`src/rtl/serial_subtractor_if.sv`:
```
// Start/done handshake and operand/result bus for the bit-serial subtractor.
// The master issues operations; the slave (the subtractor) reports status and results.
interface serial_subtractor_if #(
    parameter int WIDTH = 8
);
    logic             start;
    logic [WIDTH-1:0] a;
    logic [WIDTH-1:0] b;
    logic             bin;
    logic             busy;
    logic             done;
    logic [WIDTH-1:0] d;
    logic             bout;

    // Handshake: start is taken only while the slave is idle or done (busy=0).
    // An accepted start captures a/b/bin on that edge. busy stays high for
    // WIDTH cycles, then done pulses for one cycle with d/bout valid, and
    // d/bout hold until the next completion or reset.
    modport master (
        output start, a, b, bin,
        input  busy, done, d, bout
    );

    modport slave (
        input  start, a, b, bin,
        output busy, done, d, bout
    );
endinterface

```
`src/rtl/serial_subtractor.sv`:
```
// Bit-serial N-bit subtractor: d = a - b - bin, one bit per clock, LSB first,
// with a borrow flip-flop and a start/done handshake for back-to-back issue.
module serial_subtractor #(
    parameter int WIDTH = 8
) (
    input  logic                 clk,
    input  logic                 rst,
    serial_subtractor_if.slave   bus,
    output logic [1:0]           state_dbg
);
    localparam int CW = (WIDTH > 1) ? $clog2(WIDTH) : 1;
    localparam logic [CW-1:0] LAST = CW'(WIDTH - 1);

    typedef enum logic [1:0] {
        IDLE = 2'd0,
        RUN  = 2'd1,
        DONE = 2'd2
    } state_t;

    state_t           state;
    logic [WIDTH-1:0] sa;
    logic [WIDTH-1:0] sb;
    logic [WIDTH-1:0] sd;
    logic             br;
    logic [CW-1:0]    cnt;

    logic             x;
    logic             y;
    logic             diff_bit;
    logic             next_br;
    logic [WIDTH-1:0] sd_next;

    // Full-subtractor cell on the current LSBs.
    assign x        = sa[0];
    assign y        = sb[0];
    assign diff_bit = x ^ y ^ br;
    assign next_br  = (~x & y) | (~(x ^ y) & br);
    assign sd_next  = {diff_bit, sd[WIDTH-1:1]};

    assign state_dbg = state;

    always_ff @(posedge clk) begin
        if (rst) begin
            state    <= IDLE;
            sa       <= '0;
            sb       <= '0;
            sd       <= '0;
            br       <= 1'b0;
            cnt      <= '0;
            bus.busy <= 1'b0;
            bus.done <= 1'b0;
            bus.d    <= '0;
            bus.bout <= 1'b0;
        end else begin
            bus.done <= 1'b0;
            case (state)
                IDLE, DONE: begin
                    if (bus.start) begin
                        sa       <= bus.a;
                        sb       <= bus.b;
                        br       <= bus.bin;
                        sd       <= '0;
                        cnt      <= '0;
                        bus.busy <= 1'b1;
                        state    <= RUN;
                    end else begin
                        bus.busy <= 1'b0;
                        state    <= IDLE;
                    end
                end
                RUN: begin
                    sa  <= sa >> 1;
                    sb  <= sb >> 1;
                    sd  <= sd_next;
                    br  <= next_br;
                    cnt <= cnt + 1'b1;
                    // Last bit: publish the result including this cycle's bit.
                    if (cnt == LAST) begin
                        bus.d    <= sd_next;
                        bus.bout <= next_br;
                        bus.done <= 1'b1;
                        bus.busy <= 1'b0;
                        state    <= DONE;
                    end
                end
                default: begin
                    bus.busy <= 1'b0;
                    state    <= IDLE;
                end
            endcase
        end
    end
endmodule

```
`src/flat_wrapper.sv`:
```
// flat-port wrapper written by rule: the top's interface ports become plain ports
module serial_subtractor_flat 
#(
    parameter int WIDTH = 8
)
  (clk, rst, state_dbg, bus_start, bus_a, bus_b, bus_bin, bus_busy, bus_done, bus_d, bus_bout);
  serial_subtractor_if #(.WIDTH(WIDTH)) bus_i ();
  input  logic clk;
  input  logic rst;
  output logic [1:0] state_dbg;
  input wire logic [$bits(bus_i.start)-1:0] bus_start;
  input wire logic [$bits(bus_i.a)-1:0] bus_a;
  input wire logic [$bits(bus_i.b)-1:0] bus_b;
  input wire logic [$bits(bus_i.bin)-1:0] bus_bin;
  output wire logic [$bits(bus_i.busy)-1:0] bus_busy;
  output wire logic [$bits(bus_i.done)-1:0] bus_done;
  output wire logic [$bits(bus_i.d)-1:0] bus_d;
  output wire logic [$bits(bus_i.bout)-1:0] bus_bout;
  assign bus_i.start = bus_start;
  assign bus_i.a = bus_a;
  assign bus_i.b = bus_b;
  assign bus_i.bin = bus_bin;
  assign bus_busy = bus_i.busy;
  assign bus_done = bus_i.done;
  assign bus_d = bus_i.d;
  assign bus_bout = bus_i.bout;
  serial_subtractor #(.WIDTH(WIDTH)) u_core (.clk(clk), .rst(rst), .bus(bus_i), .state_dbg(state_dbg));
endmodule
```
`config.mk`:
```
export PLATFORM = asap7
export DESIGN_NAME = serial_subtractor_flat
export DESIGN_NICKNAME = d
export VERILOG_FILES = /design/src/rtl/serial_subtractor_if.sv /design/src/rtl/serial_subtractor.sv /design/src/flat_wrapper.sv
export SDC_FILE = /design/constraint.sdc
export NUM_CORES = 1
export LEC_CHECK = 0
export BUFFER_PORTS_ARGS = -buffer_cell BUFx3_ASAP7_75t_R
export CAP_MARGIN = 20
export CORE_ASPECT_RATIO = 1.5
export CORE_MARGIN = 1
export CORE_UTILIZATION = 40
export CORNER = BC
export DETAILED_ROUTE_END_ITERATION = 6
export SLEW_MARGIN = 20
export SYNTH_ARGS = -nofsm -noshare
export SYNTH_HDL_FRONTEND = slang
export SYNTH_SLANG_ARGS = --single-unit
```
`constraint.sdc`:
```
# times in ps, capacitances in fF
create_clock -name clk -period 175 [get_ports clk]
set_input_delay 35 -clock clk [delete_from_list [all_inputs] [get_ports clk]]
set_output_delay 35 -clock clk [all_outputs]
set_load 5 [all_outputs]
```
### After elaboration in Yosys (flattened, before gate mapping)

Cells that the tools add are included.

* $add $sub $neg: 1
* eq/ne operators: 5
* mux-type cells: 17
* bitwise operators: 8
* reductions and logical operators: 6

Operator list (count)
* case mux 8 bit (2 select lines): 3
* two-way mux 8 bit: 3
* case mux 3 bit (2 select lines): 1
* two-way mux 1 bit: 5
* case mux 1 bit (2 select lines): 2
* case mux 2 bit (2 select lines): 1
* AND reduction 2 bit: 2
* OR reduction 2 bit: 2
* adder 3 x 1 -> 3 bit, second input constant: 1
* equality test 3 bit, second input constant: 1
* two-way mux 3 bit: 1
* NOT 1 bit: 3
* AND 1 bit: 2
* equality test 2 x 1 -> 1 bit, second input constant: 1
* equality test 2 bit, second input constant: 1
* zero test 2 bit: 1
* two-way mux 2 bit: 1
* inequality test 2 x 1 -> 1 bit, second input constant: 1
* inequality test 2 bit, second input constant: 1
* nonzero test 2 bit: 1
* XOR 1 bit: 2
* OR 1 bit: 1

* bits in registers: 41
* input bits: 20
* output and inout port bits: 13
* word-level logic and storage cells: 47

### Depth between registers and ports, before layout

Gate-level depths: netlist (run 1).

* word-level depth: 5
* gate-level depth with buffers: 6
* depth with buffers taken out: 5

### Least setup slack after synthesis (run 1)

No wires, ideal clock.

* kind: register -> output
* start: reg u_core.state[0], in the netlist u_core.state_dbg[0]
* end: out state_dbg[0]
* arrival: 126.6 ps
* required time: 140.0 ps
* path slack: 13.4 ps
* cell stages (with the launch flop): 5
* buffers on the path: 3
* cell sequence: DFFHQNx1 -> INVx1 -> BUFx3 -> BUFx2 -> BUFx2

RTL lines
* start, declared: line serial_subtractor.sv:20 `state_t state;`
* start signal, assigned: line serial_subtractor.sv:44 `state <= IDLE;`
* start signal, assigned: line serial_subtractor.sv:65 `state <= RUN;`
* start signal, assigned: line serial_subtractor.sv:68 `state <= IDLE;`
* end, declared: line flat_wrapper.sv:10 `output logic [1:0] state_dbg;`

No word-level cell between the ends.

### Worst setup path in the final report (run 1)

* start: reg u_core.state[0], in the netlist u_core.state_dbg[0]
* end: out state_dbg[0]

No word-level cell between the ends.

==> results.cfg, run 1 <==
[layout]
layout.nets = 253
n_antenna_cell = 0
finalInstanceArea_um2 = 31.1
syn2layout_area_growth_pct = 21.9
drive_above_1_share = 0.395

[drt]
drc = 0
dr.pass1.iters = 4
drt-initial-drc-count = 67
via_per_inst = 5.62
antenna_left = 0
vias = 1704
post_drt_wl_per_cell_um = 1.39
finalWirelength_um = 422

[synthesis]
async_flop_share = 0
synth_fp_nets = 217
yosysWarnings = 1
synthesis.area_um2 = 25.5
ys_ff_latch = 39
ys.flop_type = DFFHQNx1
ys_seq_area_frac = 0.446
syn_avg_cell_area_um2 = 0.130
synth_cells = 196
synth_cell_types = 23

[clock_network]
cts_made_buffers = 5
clk_latency_ps = 40
htreeDepth = 2
clock_sinks = 39
root_buffer = BUFx2
clkSlewWorstSetupHoldPaths_ps = 26
tritoncts = done
ctsLongestPathBuffers = 2

[timing]
final.setup_skew_ps = 3.78
max_slew_margin = 0.850
holdWs_ps = 5.76
rsz0062_at_grt = false
layout_min_cycle_time_ps = 166
hold_viol_final = 0
report.final.slew_viol_count = 0
timing.fmax_ghz = 6.01
min_period_over_period = 0.951
setup_violations = 0
worst_pin_slew_ps = 48.1
setup_tns_ps = 0

[pwr]
power.density_mw_per_mm2 = 23900
vdd_drop_max_v = 0.00598
finalPower_mw = 0.742
p_leak_nw = 18.8

[die]
core-area_um2 = 61.2
die_w_um = 8.52
dieArea_um2 = 100
rows = 35
io_pins = 33
die_h_um = 11.8
start_util = 0.416

[critical_path]
cp.arrival_ps = 131
cp-end-kind = output pin
crit_fanout = 10
crit_type = flop to output pin
cp-start-kind = flop
crit_required_ps = 140

[min_path]
hold_path.class = input port to flop

[global_routing]
grt_max_degree = 24
grt_pass1_wl_um = 725
first_global_vias = 1739
grt_overflow = 0
grt.total_usage = 0.0568

[placed_design]
portBuffers = 32
place_area_um2 = 29.8
finalWeightedCongestion = 0.509
dpl.hpwl_um = 284

[flow_run]
max_cap_violations = 0

[status]
status = complete, no violations
[power by group]
| part | switching, mW | total, mW | internal (mW) |
|---|---|---|---|
| Clock | 0.115 | 0.275 | 0.160 |
| Combinational | 0.0542 | 0.106 | 0.0521 |
| Sequential | 0.00984 | 0.361 | 0.351 |
[critical path, stage by stage (launching register included)]
cell and delay, ps:
DFFHQNx1 44, INVx2 12, BUFx6f 17, BUFx3 18
[kinds of logic after synthesis]
kind of cell / after synthesis / synth area share
buffers and inverters: 55 / 0.133
AND/OR/NAND/NOR: 45 / 0.161
flip-flops: 39 / 0.446
adder cells (fa/ha/maj): 1 / 0.00801
AO/OA/AOI/OAI: 56 / 0.252
[area by class of cell]
cell class,instances,area [um2]
tap,70,2.04
multi-input combinational,102,10.7
sequential,39,11.4
clock buffer,8,1.11
fill,352,30.2
timing repair buffer,44,4.01
inverter,40,1.79
[cell usage in the layout, fill, tap and decap left out, types with 2 or more instances in the layout]
cell type | netlist | routed
OAI22x1 | 7 | 7
INVx1 | 39 | 38
AOI21x1 | 2 | 2
DFFHQNx1 | 39 | 39
BUFx2 | 8 | 7
OA21x2 | 20 | 20
BUFx3 | 2 | 40
BUFx6f | 4 | 3
NAND2x1 | 11 | 11
AO32x1 | 16 | 16
OA211x2 | 9 | 9
AND2x2 | 7 | 7
AND4x1 | 2 | 2
NOR2x1 | 21 | 21
[state kept, by name (all words and copies together) (netlist names)]
| register | count |
|---|---|
| u_core.sd | 7 |
| u_core.cnt | 3 |
| u_core.sa | 8 |
| u_core.bus.bout | 1 |
| u_core.bus.done | 1 |
| u_core.bus.d | 8 |
| u_core.sb | 8 |
| u_core.br | 1 |
| u_core.state_dbg | 2 |
[layer usage]
layer / part of all wire / routed length, um / track usage
M6: 0 / 0 / 0
M7: 0 / 0 / 0
M5: 0.047 / 20 / 0.0248
M4: 0.088 / 37 / 0.0280
M3: 0.49 / 206 / 0.112
M2: 0.37 / 158 / 0.114
[synthesized netlist by cell type (4+ instances only)]
cell / count / area (um2)
DFFHQNx1: 39 / 11.4
INVx1: 39 / 1.71
NOR2x1: 21 / 1.84
OA21x2: 20 / 2.04
AO32x1: 16 / 1.87
NAND2x1: 11 / 0.962
OA211x2: 9 / 1.05
BUFx2: 8 / 0.583
AND2x2: 7 / 0.612
OAI22x1: 7 / 1.02
BUFx6f: 4 / 0.583
[metrics by stage]
stage	utilization	instances	worst slack (ps)
after CTS	0.506	302	2.45
after floorplan	-	196	13.4
after global placement	0.486	293	18.9
final	0.507	303	8.66
after global routing	0.507	303	1.75
after detailed placement	0.486	293	17.1
[path summary, 6_finish.rpt]
check                      startpoint            end  slack, ps  cells after the start
setup / recovery  u_core.state_dbg[0]   state_dbg[0]          9                      3
hold / removal                    rst  u_core.cnt[0]          6                      2
setup reg to reg  u_core.state_dbg[0]   u_core.sd[6]         12                      6
hold reg to reg          u_core.sd[1]   u_core.sd[1]         49                      2
[timing repair]
action,CTS,global route
setup endpoints to repair,2,2
hold buffers,0,0
gates cloned,0,1
gates resized for setup,0,1
setup buffers,1,0
pin swaps,0,0
Power figures use the tool's default switching activity.
==> run 2: changes to the inputs <==
--- a/config.mk
+++ b/config.mk
@@ -11,6 +11,7 @@
 export CORE_MARGIN = 1
 export CORE_UTILIZATION = 40
 export CORNER = BC
+export CTS_BUF_LIST = BUFx8_ASAP7_75t_R
 export DETAILED_ROUTE_END_ITERATION = 6
 export SLEW_MARGIN = 20
 export SYNTH_ARGS = -nofsm -noshare
==> run 2 against run 1 <==
Compared with the run above: worst setup slack improved by 1.8 ps; sequential power about the same; global-route usage is essentially flat; highest routed layer unchanged; power down 2.2%; die area did not move; largest cell class unchanged; clock power fell by 7%; sequential cell count unchanged; via count decreased by 3.4%.
==> results.cfg, run 2 (same netlist as run 1, synthesis figures left out) <==
[layout]
reg_top3 = u_core.bus.d: 8 flops, u_core.sa: 8 flops, u_core.sb: 8 flops
layout.nets = 252
drive_above_1_share = 0.384
n_antenna_cell = 0
final_util = 0.505
layout.cells.most_common_list = INVx1, BUFx3, DFFHQNx1, NOR2x1, OA21x2
syn2layout_area_growth_pct = 21.3

[die]
core-area_um2 = 61.2
rows = 35
die_w_um = 8.52
dieArea_um2 = 100
io_pins = 33
start_util = 0.416
die_h_um = 11.8

[timing]
max_slew_margin = 0.847
holdWs_ps = 11.2
min_period_over_period = 0.940
setup_violations = 0
layout_min_cycle_time_ps = 165
report.final.slew_viol_count = 0
worst_pin_slew_ps = 48.8
layout_setup_ws_ps = 10.4
hold_viol_final = 0
setup_tns_ps = 0
timing.fmax_ghz = 6.08
rsz0062_at_grt = false
final.setup_skew_ps = 1.65

[placed_design]
dp_slack_ps = 17.1
portBuffers = 32
finalWeightedCongestion = 0.509
dpl.hpwl_um = 284

[pwr]
power.density_mw_per_mm2 = 23500
p_sw_frac = 0.254
combPwrFrac = 0.145
p_seq_frac = 0.501
vdd_drop_max_v = 0.00429
finalPower_mw = 0.726
p_clk_frac = 0.355
p_leak_nw = 18.7
p_int_mw = 0.542
p_sw_mw = 0.185

[flow_run]
max_cap_violations = 0

[drt]
finalWirelength_um = 415
route.m3.wl_um = 203
antenna_left = 0
vias = 1646
m4_length_um = 33
drc = 0
via_per_inst = 5.45
wl_m2_um = 158
drt-initial-drc-count = 52
dr.pass1.iters = 3
post_drt_wl_per_cell_um = 1.37

[status]
status = complete, no violations

[critical_path]
worst_r2r_endpoint = u_core.sd[1]
cpPeakStageDelay_ps = 38
cp.arrival_ps = 130
worstSetupEndpoint = bus_busy
cp-startpoint = u_core.state_dbg[0]
cp_slowest_cell = DFFHQNx1
crit_type = flop to output pin
crit_fanout = 20
worstRegToRegCells = 6
cp-end-kind = output pin
worstPathCellList = INVx1 -> BUFx6f -> BUFx3
crit_required_ps = 140
reg2reg_from = u_core.state_dbg[0]
cp-start-kind = flop
r2r_slack_ps = 20

[clock_network]
tritoncts = done
root_buffer = BUFx8
ctsLongestPathBuffers = 2
clkSlewWorstSetupHoldPaths_ps = 12
cts_made_buffers = 5
clk_latency_ps = 36
clock_sinks = 39
ctsHoldBuffers = 0
htreeDepth = 2

[global_routing]
grt_overflow = 0
grt_max_degree = 24
grt.total_usage = 0.0569
first_global_vias = 1727
grt_pass1_wl_um = 728

[min_path]
hold_path.class = input port to flop
==> run 2: final cells by class <==
cell class	instances	area, um2
clock buffers	5	0.875
clock inverters	3	0.190
fillers	350	30.3
inverters	40	1.78
multi-input cells	102	10.7
flip-flops and latches	39	11.4
well taps	70	2.04
repair buffers	43	3.94
==> run 2: how the worst min path moves through the flow <==
stage	startpoint	endpoint	slack, ps	cells after the start
6_report	rst	u_core.cnt[0]	11	2
5_1_grt	rst	u_core.state_dbg[1]	12	2
4_1_cts	rst	u_core.cnt[0]	11	2
3_5_place_dp	u_core.sd[1]	u_core.sd[1]	48	2
3_3_place_gp	u_core.sb[7]	u_core.sb[7]	48	2
2_1_floorplan	u_core.sd[1]	u_core.sd[1]	47	2
==> run 2: what timing repair did <==
action | in CTS | in global routing
endpoints found under the setup margin | 2 | 0
setup buffers | 1 | 0
resized for setup | 0 | 0
==> run 2: per-stage QoR <==
stage / area [um2] / instances
after global routing: 30.9 / 302
after global placement: 29.8 / 293
final: 30.9 / 302
after floorplan: 25.5 / 196
after detailed placement: 29.8 / 293
after CTS: 30.9 / 302
==> run 2: critical path: cells and delay by family (launching register included) <==
kind | cells | cell delay (ps)
buffers and inverters | 3 | 53
flip-flops | 1 | 38
==> run 2: power groups by stage <==
| stage | combinational (mW) | sequential, mW | clock (mW) |
|---|---|---|---|
| after floorplan | 0.0881 | 0.374 | 0 |
| after global placement | 0.104 | 0.375 | 0 |
| after detailed placement | 0.104 | 0.375 | 0 |
| after CTS | 0.106 | 0.364 | 0.261 |
| after global routing | 0.111 | 0.364 | 0.270 |
| final | 0.105 | 0.364 | 0.257 |
==> run 2: metal layers <==
layer  track usage  part of all wire
M2           0.114              0.38
M3           0.113              0.49
M4          0.0280             0.080
M5          0.0235             0.048
M6               0                 0
M7               0                 0
==> run 3: changes to the inputs <==
==> constraint.sdc (replaced) <==
# times in ps, capacitances in fF
create_clock -name clk -period 175 [get_ports clk]
set_input_delay 17.5 -clock clk [delete_from_list [all_inputs] [get_ports clk]]
set_output_delay 17.5 -clock clk [all_outputs]
set_load 5 [all_outputs]
==> run 3 against run 2 <==
Compared with the run above: sequential cell count unchanged; clock power down 3%; count of clock-buffer cells in the layout unchanged; highest routed layer unchanged; fmax up 4.3%; sequential power about the same; critical endpoint unchanged; utilization down 0.095 points; largest cell class unchanged; first-iteration DRC count up 9.6%; clock skew up 0.16 ps.
==> results.cfg, run 3 (same netlist as run 1, synthesis figures left out) <==
[global_routing]
grt.total_usage = 0.0577
first_global_vias = 1723
grt_overflow = 0
grt_max_degree = 24
grt_pass1_wl_um = 732

[drt]
finalWirelength_um = 421
dr.pass1.iters = 4
post_drt_wl_per_cell_um = 1.39
antenna_left = 0
via_per_inst = 5.53
drt-initial-drc-count = 57
drc = 0
vias = 1669

[layout]
seq_area_um2 = 11.4
layout.nets = 252
syn2layout_area_growth_pct = 21.1
n_antenna_cell = 0
finalInstanceArea_um2 = 30.9
reg_top3 = u_core.bus.d: 8 flops, u_core.sa: 8 flops, u_core.sb: 8 flops
drive_above_1_share = 0.379
multi_input_area_um2 = 10.7
nFillCells = 325
layout.cells.most_common_list = INVx1, BUFx3, DFFHQNx1, NOR2x1, OA21x2
final_common_cell = INVx1
final_util = 0.504

[placed_design]
finalWeightedCongestion = 0.508
dp_slack_ps = 18.0
place_area_um2 = 29.8
portBuffers = 32
dpl.hpwl_um = 284

[min_path]
min_from = rst
hold_path.class = input port to flop

[critical_path]
crit_required_ps = 158
crit_type = flop to output pin
cp.arrival_ps = 140
reg2reg_from = u_core.state_dbg[0]
crit_fanout = 20
cp-end-kind = output pin
cp-start-kind = flop
cp-startpoint = u_core.state_dbg[0]

[clock_network]
cts_setup_buffers = 0
clock_sinks = 39
clk_latency_ps = 36
root_buffer = BUFx8
clkSlewWorstSetupHoldPaths_ps = 12
ctsLongestPathBuffers = 2
tritoncts = done
htreeDepth = 2
cts_made_buffers = 5

[die]
start_util = 0.416
die_h_um = 11.8
core-area_um2 = 61.2
dieArea_um2 = 100
rows = 35
io_pins = 33
die_w_um = 8.52

[pwr]
power.density_mw_per_mm2 = 23300
vdd_drop_max_v = 0.00437
p_leak_nw = 18.6
finalPower_mw = 0.718

[timing]
layout_min_cycle_time_ps = 158
layout_setup_ws_ps = 17.2
rsz0062_at_grt = false
final.setup_skew_ps = 1.82
min_period_over_period = 0.902
hold_viol_final = 0
timing.fmax_ghz = 6.34
worst_pin_slew_ps = 47.6
setup_tns_ps = 0
report.final.slew_viol_count = 0
max_slew_margin = 0.851
setup_violations = 0

[flow_run]
max_cap_violations = 0

[status]
status = complete, no violations
run 3: changes by cell type in the layout (fill, tap and decap cells not counted):
cell   delta
INVx1     +1
BUFx3     -1
INVx4     -1
BUFx2     +1
run 3: area by class of cell:
type	instances	area share
repair buffers	43	0.127
clock inverters	3	0.00472
inverters	40	0.0576
flip-flops and latches	39	0.368
multi-input cells	102	0.348
well taps	70	0.0661
clock buffers	5	0.0283
run 3: repair_timing:
action | in CTS | in global routing
endpoints found under the setup margin | 0 | 0
hold buffers | 1 | 0
endpoints found under the hold margin | 5 | 0
gates resized for setup | 0 | 0
run 3: layer usage:
layer  part of all wire  wire (um)  GRT usage  vias to the layer above
M1                    -          -          -                      712
M3                 0.48        204      0.113                       57
M4                0.076         32     0.0276                       21
M6                    0          0          0                        0
M7                    0          0          0                        -
M5                0.048         20     0.0253                        0
M2                 0.39        163      0.118                      879
run 3: final timing paths:
kind / endpoint / slack, ps / depth (start not counted)
max: bus_busy / 17 / 3
min: u_core.sb[7] / 5 / 3
max reg2reg: u_core.sd[1] / 22 / 5
min reg2reg: u_core.sb[7] / 49 / 2
run 3: power breakdown:
| group | internal [mW] | switching (mW) | leakage, nW | total (mW) |
|---|---|---|---|---|
| Combinational | 0.0510 | 0.0535 | 11.4 | 0.104 |
| Sequential | 0.354 | 0.0101 | 6.39 | 0.364 |
| Clock | 0.134 | 0.115 | 0.826 | 0.249 |
run 3: per-stage QoR:
| step | hold WS (ps) | cells |
|---|---|---|
| 2_1_floorplan | 32.4 | 196 |
| 3_3_place_gp | 32.2 | 293 |
| 3_5_place_dp | 32.2 | 293 |
| 4_1_cts | 4.57 | 302 |
| 5_1_grt | 5.30 | 302 |
| 6_report | 4.72 | 302 |
run 3: critical path, cell delays in order, from the launching register on:
cell and delay (ps):
DFFHQNx1 45, INVx1 16, BUFx6f 20, BUFx3 20
